===== src/rtl/cmp_pkg.sv =====
// cmp_pkg: shared state encoding and digit-count helper for the sequential comparator
package cmp_pkg;
   typedef enum logic [1:0] {CMP_IDLE, CMP_RUN, CMP_DONE} cmp_state_e;
   localparam int CMP_DIGIT = 8;
   function automatic int cmp_ndig(input int width, input int digit);
      return width / digit;
   endfunction
endpackage


===== src/rtl/cmp_digit.sv =====
// cmp_digit: combinational magnitude compare of two DIGIT-bit slices, optional signed top digit
module cmp_digit import cmp_pkg::*; #(
   parameter int DIGIT = CMP_DIGIT
) (
   input  logic [DIGIT-1:0] a,
   input  logic [DIGIT-1:0] b,
   input  logic             invert_msb,
   output logic             gt,
   output logic             lt
);
   logic [DIGIT-1:0] w_m, w_a, w_b;
   // flipping the sign bit maps two's-complement order onto unsigned order
   assign w_m = DIGIT'(invert_msb) << (DIGIT - 1);
   assign w_a = a ^ w_m;
   assign w_b = b ^ w_m;
   assign gt  = w_a > w_b;
   assign lt  = w_a < w_b;
endmodule


===== src/rtl/cmp_seq.sv =====
// cmp_seq: multi-cycle MSB-first digit-serial magnitude comparator with valid/ready handshakes
module cmp_seq import cmp_pkg::*; #(
   parameter  int WIDTH      = 32,
   parameter  int DIGIT      = CMP_DIGIT,
   parameter  int EARLY_EXIT = 1,
   localparam int NDIG       = cmp_ndig(WIDTH, DIGIT),
   localparam int CW         = $clog2(NDIG + 1)
) (
   input  logic             clk,
   input  logic             rst_n,
   input  logic             start_valid,
   output logic             start_ready,
   input  logic [WIDTH-1:0] a,
   input  logic [WIDTH-1:0] b,
   input  logic             is_signed,
   output logic             res_valid,
   input  logic             res_ready,
   output logic             greater,
   output logic             less,
   output logic             equal,
   output logic [CW-1:0]    cycles
);
   if (WIDTH % DIGIT != 0) begin : g_chk
      $error("cmp_seq: WIDTH must be a multiple of DIGIT");
   end
   cmp_state_e       r_state;
   logic [WIDTH-1:0] r_a, r_b;
   logic             r_sgn, r_sgt, r_slt, r_gt, r_lt, r_eq;
   logic [CW-1:0]    r_idx, r_cyc;
   logic             w_gt, w_lt, w_fgt, w_flt, w_exit;
   cmp_digit #(.DIGIT(DIGIT)) u_digit (
      .a          (r_a[WIDTH-1 -: DIGIT]),
      .b          (r_b[WIDTH-1 -: DIGIT]),
      .invert_msb (r_sgn && r_idx == '0),
      .gt         (w_gt),
      .lt         (w_lt)
   );
   // the first differing digit decides; later digits only matter for constant-latency mode
   assign w_fgt  = (r_sgt || r_slt) ? r_sgt : w_gt;
   assign w_flt  = (r_sgt || r_slt) ? r_slt : w_lt;
   assign w_exit = r_idx == CW'(NDIG - 1) || (EARLY_EXIT != 0 && (w_gt || w_lt));
   always_ff @(posedge clk or negedge rst_n)
      if (!rst_n) begin
         r_state <= CMP_IDLE;
         r_a     <= '0;
         r_b     <= '0;
         r_sgn   <= 1'b0;
         r_sgt   <= 1'b0;
         r_slt   <= 1'b0;
         r_gt    <= 1'b0;
         r_lt    <= 1'b0;
         r_eq    <= 1'b0;
         r_idx   <= '0;
         r_cyc   <= '0;
      end else
         case (r_state)
            CMP_IDLE:
               if (start_valid) begin
                  r_a     <= a;
                  r_b     <= b;
                  r_sgn   <= is_signed;
                  r_idx   <= '0;
                  r_sgt   <= 1'b0;
                  r_slt   <= 1'b0;
                  r_state <= CMP_RUN;
               end
            CMP_RUN: begin
               r_sgt <= w_fgt;
               r_slt <= w_flt;
               if (w_exit) begin
                  r_gt    <= w_fgt;
                  r_lt    <= w_flt;
                  r_eq    <= !(w_fgt || w_flt);
                  r_cyc   <= r_idx + CW'(1);
                  r_state <= CMP_DONE;
               end else begin
                  r_idx <= r_idx + CW'(1);
                  r_a   <= r_a << DIGIT;
                  r_b   <= r_b << DIGIT;
               end
            end
            CMP_DONE:
               if (res_ready) begin
                  r_gt    <= 1'b0;
                  r_lt    <= 1'b0;
                  r_eq    <= 1'b0;
                  r_cyc   <= '0;
                  r_state <= CMP_IDLE;
               end
            default: r_state <= CMP_IDLE;
         endcase
   assign start_ready = r_state == CMP_IDLE;
   assign res_valid   = r_state == CMP_DONE;
   assign greater     = r_gt;
   assign less        = r_lt;
   assign equal       = r_eq;
   assign cycles      = r_cyc;
endmodule

===== config.mk =====
export PLATFORM = ihp-sg13g2
export DESIGN_NAME = cmp_seq
export DESIGN_NICKNAME = d
export VERILOG_FILES = /design/src/rtl/cmp_pkg.sv /design/src/rtl/cmp_digit.sv /design/src/rtl/cmp_seq.sv
export SDC_FILE = /design/constraint.sdc
export NUM_CORES = 1
export LEC_CHECK = 0
export BUFFER_PORTS_ARGS = -buffer_cell sg13g2_buf_4
export CAP_MARGIN = 30
export CORE_MARGIN = 25
export CORE_UTILIZATION = 51
export CTS_BUF_LIST = sg13g2_buf_2 sg13g2_buf_4 sg13g2_buf_8
export DETAILED_ROUTE_END_ITERATION = 8
export HOLD_SLACK_MARGIN = 0.08
export PLACE_DENSITY_LB_ADDON = 0.3
export SLEW_MARGIN = 30
export SYNTH_ARGS = -nofsm -noshare
export SYNTH_HDL_FRONTEND = slang
export SYNTH_SLANG_ARGS = --single-unit

===== constraint.sdc =====
create_clock -name clk -period 1.25 [get_ports clk]
set_input_delay 0.1875 -clock clk [delete_from_list [all_inputs] [get_ports clk]]
set_output_delay 0.1875 -clock clk [all_outputs]
set_load 0.02 [all_outputs]

Word level (Yosys, flattened, before mapping)
Index checks and enable logic that the tools add are counted.

Memories: 0. Input port bits: 69. Memory bits (writable): 0. Flip-flop bits (word level): 78. Latch bits: 0. Bits in read-only memories: 0. Output and inout port bits: 8.

Shift operators: 0. Divide/modulo/power cells: 0. Magnitude comparators: 2. Reductions and logical operators: 15. Bitwise logic cells: 2. Eq/ne operators: 7. Muxes and demuxes: 28. Add/sub/neg operators: 1. Multiply operators: 0.

Operator list (count): 2-to-1 mux 32 bit (4); one-hot mux 32 bit (2 select lines) (2); bitwise XOR 8 bit (2); 2-to-1 mux 3 bit (4); one-hot mux 3 bit (2 select lines) (2); one-hot mux 1 bit (2 select lines) (5); AND reduction 3 bit (3); greater-than comparator 8 bit (1); less-than comparator 8 bit (1); 2-to-1 mux 1 bit (7); 2-to-1 mux 2 bit (3); != test 2 bit, second input constant (3); one-hot mux 2 bit (3 select lines) (1); logical OR 1 bit (4); AND reduction 2 bit (2); nonzero test 2 bit (2); adder 3 x 1 -> 3 bit, second input constant (1); == test 3 x 2 -> 1 bit, second input constant (1); logical NOT 3 bit (1); == test 2 x 1 -> 1 bit, second input constant (1); == test 2 bit, second input constant (1); logical NOT 2 bit (1); != test 2 x 1 -> 1 bit, second input constant (1); logical AND 1 bit (1); logical NOT 1 bit (1).

Depth between registers and ports, before layout
Gate-level depths: netlist of run 1.

Depth after elaboration: 9. Depth in mapped cells: 9. Gate-level depth less buffers: 6.

Modules after synthesis
From an unflattened synthesis of run 1, not the netlist that was laid out.

Cell total of the unflattened synthesis: 346. Area total of the unflattened synthesis: 7349.5 um2.

By module, submodules not included: cmp_seq (cells an instance 310, instances 1, area each 6999.4 um2, seq. area each 3821.1 um2); cmp_digit (cells an instance 36, instances 1, area each 350.1 um2, seq. area each 0.0 um2).

Worst setup path before layout of run 1
OpenSTA, ideal clock, no wires.

Path type: flip-flop to flip-flop. Start: register r_state[0]. End: register r_a[10]. Period minus slack after synthesis: 1190 ps. Library setup time: 127 ps. Setup slack: 60 ps. Cell stages (with the launch flop): 10. Data required time: 1123 ps. Arrival time: 1062 ps. Cells stage by stage: dfrbpq_1 nor2b_1 buf_2 and2_1 and4_2 nor2_1 buf_4 buf_8 buf_8 o21ai_1.

Longest elaborated chain between the ends: 3.

Ends and longest elaborated chain: start, declared (RTL line cmp_seq.sv:26) `cmp_state_e r_state;`; start signal, assigned (RTL line cmp_seq.sv:44) `r_state <= CMP_IDLE;`; start signal, assigned (RTL line cmp_seq.sv:65) `r_state <= CMP_RUN;`; start signal, assigned (RTL line cmp_seq.sv:75) `r_state <= CMP_DONE;`; == test 2 x 1 -> 1 bit / logical NOT 2 bit (equally long branches) (RTL line cmp_seq.sv:56) `case (r_state)`; != test 2 bit (no source line) / nonzero test 2 bit (equally long branches); AND reduction 3 bit (no source line); end signal, assigned (RTL line cmp_seq.sv:78) `r_a <= r_a << DIGIT;`; end, declared (RTL line cmp_seq.sv:27) `logic [WIDTH-1:0] r_a, r_b;`.

Parallel ways exist; a longest one is shown, timed or not. A chain may end at the register's enable or synchronous reset.

Final worst setup path of run 1
Start: register r_a[28]. End: register r_a[14].

Longest elaborated chain between the ends: 6.

Ends and longest elaborated chain: bitwise XOR 8 bit * (RTL line cmp_digit.sv:14) `assign w_a = a ^ w_m;`; greater-than comparator 8 bit / less-than comparator 8 bit (equally long branches) (RTL line cmp_digit.sv:16, cmp_digit.sv:17); logical OR 1 bit * (2 in series) (RTL line cmp_seq.sv:41) `assign w_exit = r_idx == CW'(NDIG - 1) || (EARLY_EXIT != 0 && (w_gt || w_lt));`; != test 2 bit (no source line) *; AND reduction 3 bit (no source line) *.

Every way passes the cells marked *; elsewhere a longest branch is shown, timed or not.

==> metrics, run 1 <==
pins over their fanout limit 1; Synth Instances 430; CTS buffer count 17; Synth area leaders dfrbpq_1 55%, o21ai_1 9.8%, a21oi_1 7.4%, nand2_1 5.5%, and2_1 4.3%; commonest non-fill, non-tap cell in the layout buf_4; Top Metal Used Metal4; routed wl Metal3 5960 um; Post-Syn Area per Cell 16.2 sq um; Post-DP Area 8440 sq um; DRT iter0 DRCs 192; fraction of synthesized area in multiplexers under 10%; Seq pwr share 53.8%; R2R setup slack 0.04 ns; PwrDens 979 nW/um^2; Clock Tree Buf Depth 2; Worst-Margin Slew around 0.24 ns; design internal power slightly above 7 mW; first-pass GRT wire length about 24000 um; critical path fanouts, max 8; type of origin of the critical path flop; Logic pwr share between 20% and 30%; Synth cell types 27; drt via density 5.69; setup violators final 0; Root Driver buf_4; largest family of logic cells by synthesized area simple AND/OR/NAND/NOR gates; Mapped Area 6950 sq um; num ports between 70 and 80; WL final 15600 um; DR vias 3650; Die Width between 150 and 200 um; failing checks max-fanout violations; Placed Cells around 560; WS Path Type reg2reg; Antenna Nets Post-Route 0; Metal4 wire len 338 um; antenna violations before repair 0; clk slew on worst S/H paths 0.03 ns; Switching Fraction 25.9%; post-synth top area cell dfrbpq_1; slew margin rel. 90.5%; xor/xnor cell area share of the yosys netlist between 1.5 and 2%; wire per inst roughly 24 um; die area approximately 28000 sq um; post-route non-filler standard cell count approximately 640; clock period minus worst slack around 1.2 ns; syn nets around 500; Placeable Area 13200 sq um; number of remaining DRC errors 0; Clock power frac 16.3%; max-slew violation count 0; WP data required 1.45 ns; GPL Wtd Cong 0.488; Initial Util 52.7%; Sw Pwr about 2.5 mW; YS warnings 1; RSZ-0062 raised after global routing true; status complete, but fails checks; I/O Buffers between 70 and 80; number of global-route vias before repair 3715; Pre-antenna DRT Iters 4; H-tree levels 4; TritonCTS clock tree done; register area share after synthesis approximately 55%; Tap Count 0; Die Ht 167 um; final period utilization 96.9%; f_max around 830 MHz; most frequent cells in the layout 84 x buf_4, 75 x o21ai_1, 72 x dfrbpq_1; synthesized flop and latch total 78; endpoint class of the critical path flop; number of max-cap violations 0; fraction of the mapped netlist area in compound gates 17.8%; FP Rows 30; fillers 546; clock skew 0.00317 ns; share of cells above drive strength 1 a little over a fifth; Final Hold Vio Count 0; largest net degree at the start of global routing 17; Clock Sinks 78; WL Metal2 roughly 9300 um; fin nets 711; Worst-Skew Late Latency around 0.33 ns; n_diodes 0; Worst VDD drop roughly 11000 uV; gr usage total 7.54%; LEAKAGE between 200 and 300 nW; synth-to-layout area growth 42.7%; Worst Hold Class in2reg; total grt overflow 0; Synth top area share 55.0%; Simple-Gate Fraction of Synth Area 18.4%; post-DP HPWL 11400 um; data arrival time of the critical path 1.41 ns; Finished Cell Area 9910 sq um
[kinds of logic (layout without fill, tap and decap cells)]
group                  Yosys count  count (layout)
XOR/XNOR                         8               8
flip-flops                      78              78
AO/OA/AOI/OAI                  135             135
buffers and inverters           52             264
AND/OR/NAND/NOR                153             153
multiplexers                     4               4
[synthesized netlist by cell type]
master,n
and4_2,1
nor4_1,1
dfrbpq_1,78
xor2_1,2
nand2_1,53
a21o_1,2
buf_2,8
inv_2,1
xnor2_1,6
and2_1,33
o21ai_1,75
buf_4,1
mux2_1,4
nor2b_1,6
nand2b_1,8
and3_1,2
nand3_1,19
buf_8,4
nor3_1,2
nor2_1,24
a21oi_1,57
and4_1,1
nand3b_1,2
nor2_2,1
a221oi_1,1
inv_1,25
buf_1,13
[power by group through the flow]
stage               logic, mW  clock network (mW)  registers (mW)
finish                   2.90                1.58            5.23
global route             3.24                1.72            5.31
CTS                      2.79                1.62            5.20
detailed placement       2.66                   0            5.24
global placement         2.58                   0            5.20
floorplan                1.72                   0            5.20
[registers in the layout, indices dropped and copies added (netlist names)]
register / flops
r_state: 2
r_slt: 1
r_a: 32
cycles: 3
equal: 1
r_idx: 3
less: 1
greater: 1
r_sgn: 1
r_sgt: 1
r_b: 32
[repair_timing]
item | CTS | global route
gates resized for setup | 1 | 27
hold endpoints to repair | 58 | 4
pin swaps | 0 | 2
setup buffers | 0 | 0
setup endpoints to repair | 34 | 63
hold buffers | 57 | 4
[metal layers]
metal   vias to the layer above  GRT usage, %
Metal5                        -             0
Metal4                        0             0
Metal3                       61          10.3
Metal2                     1665          21.1
Metal1                     1924             -
[per-stage QoR]
stage          worst slack (ns)  util (%)  hold slack (ns)  TNS [ns]  total power [mW]
6_report                 0.0391      75.3           0.0871         0              9.71
5_1_grt                 -0.0238      75.3           0.0859    -0.127              10.3
4_1_cts                 0.00284      74.2           0.0801         0              9.62
2_1_floorplan            0.0604         -            0.262         0              6.92
3_5_place_dp            -0.0394      64.1            0.275    -0.261              7.90
3_3_place_gp             0.0110      64.1            0.269         0              7.78
[worst max-delay path: stages, from the launching register on]
cell and delay [ns]:
dfrbpq_2 0.20, xnor2_1 0.10, and4_1 0.19, and4_2 0.18
nor2_2 0.08, buf_2 0.13, buf_2 0.11, o21ai_1 0.10
[path summary, 6_finish.rpt]
kind                       startpoint  endpoint  depth (start not counted)
hold reg to reg               r_b[13]   r_b[13]                          2
max in group asynchronous       rst_n   r_b[13]                          4
setup / recovery              r_a[28]   r_a[14]                          7
setup reg to reg              r_a[28]   r_a[14]                          7
hold / removal                  a[13]   r_a[13]                          3
min in group asynchronous       rst_n   r_a[14]                          2
[layout make-up]
type                       count  area [sq um]  share of cell area (%)
clock buffer                  17           392                    3.95
clock inverter                 2          10.9                   0.110
inverter                      26           147                    1.48
multi-input combinational    300          2720                    27.4
sequential                    78          3830                    38.7
timing repair buffer         219          2810                    28.4
No activity file was read; power rests on OpenSTA's default activity.
==> run 2, diff against run 1 <==
Settings changed: REMOVE_ABC_BUFFERS set to 1.
==> run 2 against run 1 <==
  * The run ends with max-fanout violations, negative setup slack unresolved
  * First-iteration DRC count down 1.0%
  * Utilization is 2.6 points higher
  * Clock-buffer cell count did not move
  * Setup slack worse by 0.051 ns
  * Clock power hardly changed
  * Clock skew rose by 0.0031 ns
  * Critical path depth up 2
==> metrics, run 2 (same netlist as run 1, synthesis figures left out) <==
status complete, but fails checks (unchanged); failing checks max-fanout violations, negative setup slack (was max-fanout violations); DRT iter0 DRCs 190 (was 192); RSZ-0062 raised after global routing true (unchanged); setup violators final 5 (was 0); Top Metal Used Metal4 (unchanged); GPL Wtd Cong 0.493 (was 0.488); Worst Hold Class in2reg (unchanged); LEAKAGE 285 nW (was 297 nW); Placeable Area 13200 sq um (unchanged); Tap Count 0 (unchanged); antenna violations before repair 0 (unchanged); post-DP HPWL 11300 um (was 11400 um); Worst VDD drop 16000 uV (was 10800 uV); clk slew on worst S/H paths 0.03 ns (about the same); Die Width 167 um (unchanged); Regs by FF count r_a x32, r_b x32 (unchanged); Clock Tree Buf Depth 2 (unchanged); Root Driver buf_4 (unchanged); hold path depth 3 (unchanged); number of max-cap violations 0 (unchanged); largest net degree at the start of global routing 17 (unchanged); clock skew 0.00625 ns (was 0.00317 ns); WL Metal2 9160 um (was 9290 um); WL final 16400 um (was 15600 um); Die Ht 167 um (unchanged); slew margin rel. 91.2% (was 90.5%); Final Hold Vio Count 0 (unchanged); data arrival time of the critical path 1.47 ns (was 1.41 ns); drt via density 5.81 (was 5.69); fin nets 726 (was 711); endpoint class of the critical path flop (unchanged); pins over their fanout limit 1 (unchanged); die area 27800 sq um (unchanged); Worst-Skew Late Latency 0.34 ns (was 0.33 ns); R2R setup slack -0.01 ns (was 0.04 ns); CTS buffer count 17 (unchanged); n_diodes 0 (unchanged); WP data required 1.45 ns (about the same); Pre-antenna DRT Iters 4 (unchanged); reg-to-reg critical path startpoint r_idx[0] (was r_a[28]); I/O Buffers 76 (unchanged); hold_sp b[31] (was a[13]); total grt overflow 0 (unchanged); Endpoint, Worst Hold r_b[31] (was r_a[13]); R2R depth 9 (was 7); number of global-route vias before repair 3898 (was 3715); final period utilization 101% (was 96.9%); Initial Util 52.7% (unchanged); max-slew violation count 0 (unchanged); Clock Sinks 78 (unchanged); FP Rows 30 (unchanged); DR vias 3817 (was 3650); Total Power 10.1 mW (was 9.71 mW); commonest non-fill, non-tap cell in the layout buf_4 (unchanged); critical path fanouts, max 8 (unchanged); most frequent cells in the layout 82 x buf_4, 76 x dfrbpq_1, 75 x o21ai_1 (was 84 x buf_4, 75 x o21ai_1, 72 x dfrbpq_1); setup slack after layout -0.0120 ns (was 0.0391 ns); Layout Utilization 77.8% (was 75.3%); wire per inst 24.9 um (was 24.3 um); number of remaining DRC errors 0 (unchanged); fillers 503 (was 546); first-pass GRT wire length 25200 um (was 24300 um); synth-to-layout area growth 47.6% (was 42.7%); num ports 77 (unchanged); Worst-Margin Slew 0.222 ns (was 0.238 ns); f_max 792 MHz (was 826 MHz); TritonCTS clock tree done (unchanged); PwrDens 985 nW/um^2 (was 979 nW/um^2); WS Path Type reg2reg (unchanged); register area 3820 sq um (was 3830 sq um); clock period minus worst slack 1.26 ns (was 1.21 ns); Metal4 wire len 1050 um (was 338 um); H-tree levels 4 (unchanged); area occupied by multi-input gates 2750 sq um (was 2720 sq um); type of origin of the critical path flop (unchanged); routed wl Metal3 6180 um (was 5960 um); r2r endpoint r_a[21] (was r_a[14]); Antenna Nets Post-Route 0 (unchanged); share of cells above drive strength 1 21.8% (was 20.9%); gr usage total 7.87% (was 7.54%)
==> run 2: layer usage <==
| layer | up-vias | global-route usage (%) |
|---|---|---|
| Metal5 | - | 0 |
| Metal4 | 0 | 0.571 |
| Metal3 | 151 | 10.7 |
| Metal2 | 1704 | 21.5 |
| Metal1 | 1962 | - |
==> run 2: how the worst max path moves through the flow <==
stage / start / to / slack (ns) / cells past startpoint
4_1_cts: r_a[31] / r_b[23] / 0.006 / 8
5_1_grt: r_b[25] / r_a[21] / -0.09 / 9
3_3_place_gp: r_a[31] / r_a[12] / -0.01 / 8
3_5_place_dp: r_idx[0] / r_a[8] / -0.09 / 8
2_1_floorplan: r_state[0] / r_a[0] / -2.27 / 6
6_report: r_idx[0] / r_a[21] / -0.01 / 9
==> run 2: power breakdown <==
group | switching, mW | total, mW | internal, mW
Sequential | 0.323 | 5.20 | 4.87
Clock | 0.636 | 1.60 | 0.969
Combinational | 1.69 | 3.30 | 1.60
==> run 2: area by class of cell <==
| class | count | area share, % |
|---|---|---|
| clock buffer | 17 | 3.82 |
| clock inverter | 2 | 0.106 |
| multi-input combinational | 300 | 26.8 |
| timing repair buffer | 234 | 30.5 |
| sequential | 78 | 37.3 |
| inverter | 26 | 1.40 |
==> run 2: repair_timing <==
item / 4_1_cts / 5_1_grt
setup buffers: 1 / 4
hold buffers: 58 / 2
endpoints found under the setup margin: 46 / 67
hold endpoints to repair: 59 / 2
pin swaps: 1 / 19
gates resized for setup: 8 / 32
==> run 2: through the flow <==
step	hold WS [ns]	TNS, ns	std cells	setup slack (ns)	area, sq um
3_3_place_gp	0.271	-0.0227	572	-0.00961	8570
5_1_grt	0.0939	-2.00	657	-0.0935	10300
4_1_cts	0.0803	0	651	0.00559	9960
6_report	0.0960	-0.0239	657	-0.0120	10300
3_5_place_dp	0.275	-1.14	573	-0.0878	8580
2_1_floorplan	0.262	-138.11	404	-2.27	6670
==> run 2: worst max-delay path, cell delays in order, from the launching register on <==
cell and delay, ns:
dfrbpq_1 0.20, nand3b_1 0.13, and2_1 0.11, and4_2 0.11
nor2_2 0.14, buf_8 0.14, buf_4 0.11, buf_8 0.08
nand2_1 0.07, o21ai_1 0.05
==> run 3, diff against run 2 <==
Settings changed: PLACE_DENSITY set to 0.86, PLACE_DENSITY_LB_ADDON 0.3 to not set.
==> run 3 against run 2 <==
  * The run still ends with max-fanout violations, negative setup slack unresolved
  * Power increased by 2.1%
  * Non-clock buffer count is 10 lower
  * Combinational power grew 3%
  * Clock-buffer cell count unchanged
  * Die area unchanged
  * Clock power increased by 2%
  * Cell count is 1.5% lower
  * Sequential power increased by 2%
  * Clock skew shrank 0.0015 ns
  * Utilization is 0.61 points lower
  * Sequential share of layout area up 0.36 points
  * Largest cell class unchanged
==> metrics, run 3 (same netlist as run 1, synthesis figures left out) <==
status complete, but fails checks (unchanged); failing checks max-fanout violations, negative setup slack (unchanged); most frequent CP cell buf_8 (unchanged); FP Rows 30 (unchanged); number of max-cap violations 0 (unchanged); final period utilization 103% (was 101%); synth-to-layout area growth 46.5% (was 47.6%); pins over their fanout limit 1 (unchanged); Initial Util 52.7% (unchanged); Placeable Area 13200 sq um (unchanged); Seq pwr share 51.2% (was 51.5%); Logic pwr share 32.9% (was 32.7%); antenna violations before repair 0 (unchanged); design internal power 7.41 mW (was 7.45 mW); number of remaining DRC errors 0 (unchanged); Root Driver buf_4 (unchanged); clock skew 0.00478 ns (was 0.00625 ns); Final Hold Vio Count 0 (unchanged); gr usage total 8.52% (was 7.87%); Tap Count 0 (unchanged); Post-DP Area 8440 sq um (was 8580 sq um); fillers 431 (was 503); clk slew on worst S/H paths 0.03 ns (about the same); Switching Fraction 28.1% (was 26.3%); reg-to-reg critical path startpoint r_a[31] (was r_idx[0]); Die Width 167 um (unchanged); post-route non-filler standard cell count 647 (was 657); hold_sp a[29] (was b[31]); GPL Wtd Cong 0.497 (was 0.493); total grt overflow 0 (unchanged); DP Worst Slack -0.148 ns (was -0.0878 ns); r2r endpoint r_a[16] (was r_a[21]); critical path fanouts, max 8 (unchanged); Finished Cell Area 10200 sq um (was 10300 sq um); CP max-delay cell dfrbpq_1 (unchanged); Placed Cells 558 (was 573); R2R depth 8 (was 9); setup slack after layout -0.0362 ns (was -0.0120 ns); fin nets 716 (was 726); share of cells above drive strength 1 22.6% (was 21.8%); Antenna Nets Post-Route 0 (unchanged); commonest non-fill, non-tap cell in the layout buf_4 (unchanged); Worst-Margin Slew 0.239 ns (was 0.222 ns); Clock Sinks 78 (unchanged); Total Power 10.3 mW (was 10.1 mW); type of origin of the critical path flop (unchanged); Die Ht 167 um (unchanged); clock period minus worst slack 1.29 ns (was 1.26 ns); Regs by FF count r_a x32, r_b x32 (unchanged); CTS buffer count 17 (unchanged); RSZ-0062 raised after global routing true (unchanged); Worst-Skew Late Latency 0.34 ns (about the same); f_max 777 MHz (was 792 MHz); LEAKAGE 307 nW (was 285 nW); endpoint class of the critical path flop (unchanged); post-DP HPWL 11000 um (was 11300 um); TritonCTS clock tree done (unchanged); crit path cell chain xnor2_1 > and4_1 > and4_2 > nor2_2 > buf_8 > buf_8 > buf_8 > o21ai_1 (was nand3b_1 > and2_1 > and4_2 > nor2_2 > buf_8 > buf_4 > buf_8 > nand2_1 > o21ai_1); number of global-route vias before repair 3923 (was 3898); WS Path Type reg2reg (unchanged); PwrDens 1010 nW/um^2 (was 985 nW/um^2); WP data required 1.45 ns (about the same); Layout Utilization 77.2% (was 77.8%); WL final 19200 um (was 16400 um); die area 27800 sq um (unchanged); DRT iter0 DRCs 469 (was 190); drt via density 6.45 (was 5.81); n_diodes 0 (unchanged); Slowest Stage Delay on Critical Path 0.21 ns (was 0.20 ns); Pre-antenna DRT Iters 4 (unchanged); Sw Pwr 2.90 mW (was 2.65 mW); max-slew violation count 0 (unchanged); num ports 77 (unchanged); first-pass GRT wire length 27000 um (was 25200 um); slew margin rel. 90.5% (was 91.2%); hold path depth 3 (unchanged); Clock Tree Buf Depth 2 (unchanged); Endpoint, Worst Hold r_a[29] (was r_b[31]); H-tree levels 4 (unchanged); most frequent cells in the layout 82 x buf_4, 75 x o21ai_1, 72 x dfrbpq_1 (was 82 x buf_4, 76 x dfrbpq_1, 75 x o21ai_1); largest net degree at the start of global routing 17 (unchanged); I/O Buffers 76 (unchanged); wire per inst 29.7 um (was 24.9 um); setup violators final 22 (was 5); R2R setup slack -0.04 ns (was -0.01 ns); DR vias 4170 (was 3817); Worst VDD drop 13100 uV (was 16000 uV); Worst Hold Class in2reg (unchanged); data arrival time of the critical path 1.48 ns (was 1.47 ns); Clock power frac 15.9% (about the same)
## run 3: how the worst max path moves through the flow
stage	startpoint	endpoint	slack (ns)	cells after the start
global route	r_a[31]	r_a[16]	-0.10	8
global placement	r_b[29]	r_b[26]	0.002	8
floorplan	r_state[0]	r_a[0]	-2.27	6
CTS	r_state[1]	r_b[0]	0.007	7
detailed placement	r_b[29]	r_a[16]	-0.15	9
finish	r_a[31]	r_a[16]	-0.04	8
## run 3: worst max-delay path, delay by kind of cell (launching register included)
| kind | cells | cell delay, ns |
|---|---|---|
| AOI/OAI and AO/OA | 1 | 0.11 |
| buffers and inverters | 3 | 0.26 |
| DFF | 1 | 0.21 |
| xor gates and xnor gates | 1 | 0.13 |
| and+or+nand+nor | 3 | 0.44 |
## run 3: per-layer routing
metal	share of wire, %	up-vias	routed length (um)	track usage [%]
Metal5	0.31	-	60	0
Metal4	9.8	7	1880	0.428
Metal3	35	274	6760	11.3
Metal2	55	1946	10500	23.9
Metal1	-	1943	-	-
## run 3: through the flow
| step | hold slack [ns] | setup TNS, ns |
|---|---|---|
| finish | 0.108 | -0.236 |
| detailed placement | 0.277 | -1.83 |
| floorplan | 0.262 | -138.11 |
| global placement | 0.270 | 0 |
| CTS | 0.0817 | 0 |
| global route | 0.102 | -2.98 |
## run 3: power by group through the flow
| stage | Sequential [mW] | Combinational (mW) | Clock (mW) |
|---|---|---|---|
| after floorplan | 5.20 | 1.62 | 0 |
| after CTS | 5.20 | 2.91 | 1.63 |
| final | 5.28 | 3.39 | 1.64 |
| after global placement | 5.17 | 2.60 | 0 |
| after global routing | 5.35 | 3.69 | 1.75 |
| after detailed placement | 5.22 | 2.70 | 0 |
## run 3: area by class of cell
cell class	count	area, sq um	share of cell area (%)
Clock buffer	17	392	3.85
Sequential cell	78	3830	37.7
Clock inverter	2	10.9	0.107
Inverter	26	147	1.44
Multi-Input combinational cell	300	2770	27.2
Timing Repair Buffer	224	3020	29.7
## run 3: timing repair
| item | 4_1_cts | 5_1_grt |
|---|---|---|
| endpoints found under the hold margin | 65 | 0 |
| pin swaps | 1 | 9 |
| resized for setup | 13 | 37 |
| setup buffers | 1 | 7 |
| cloned | 0 | 0 |
| setup endpoints to repair | 36 | 68 |
| hold buffers | 62 | 0 |
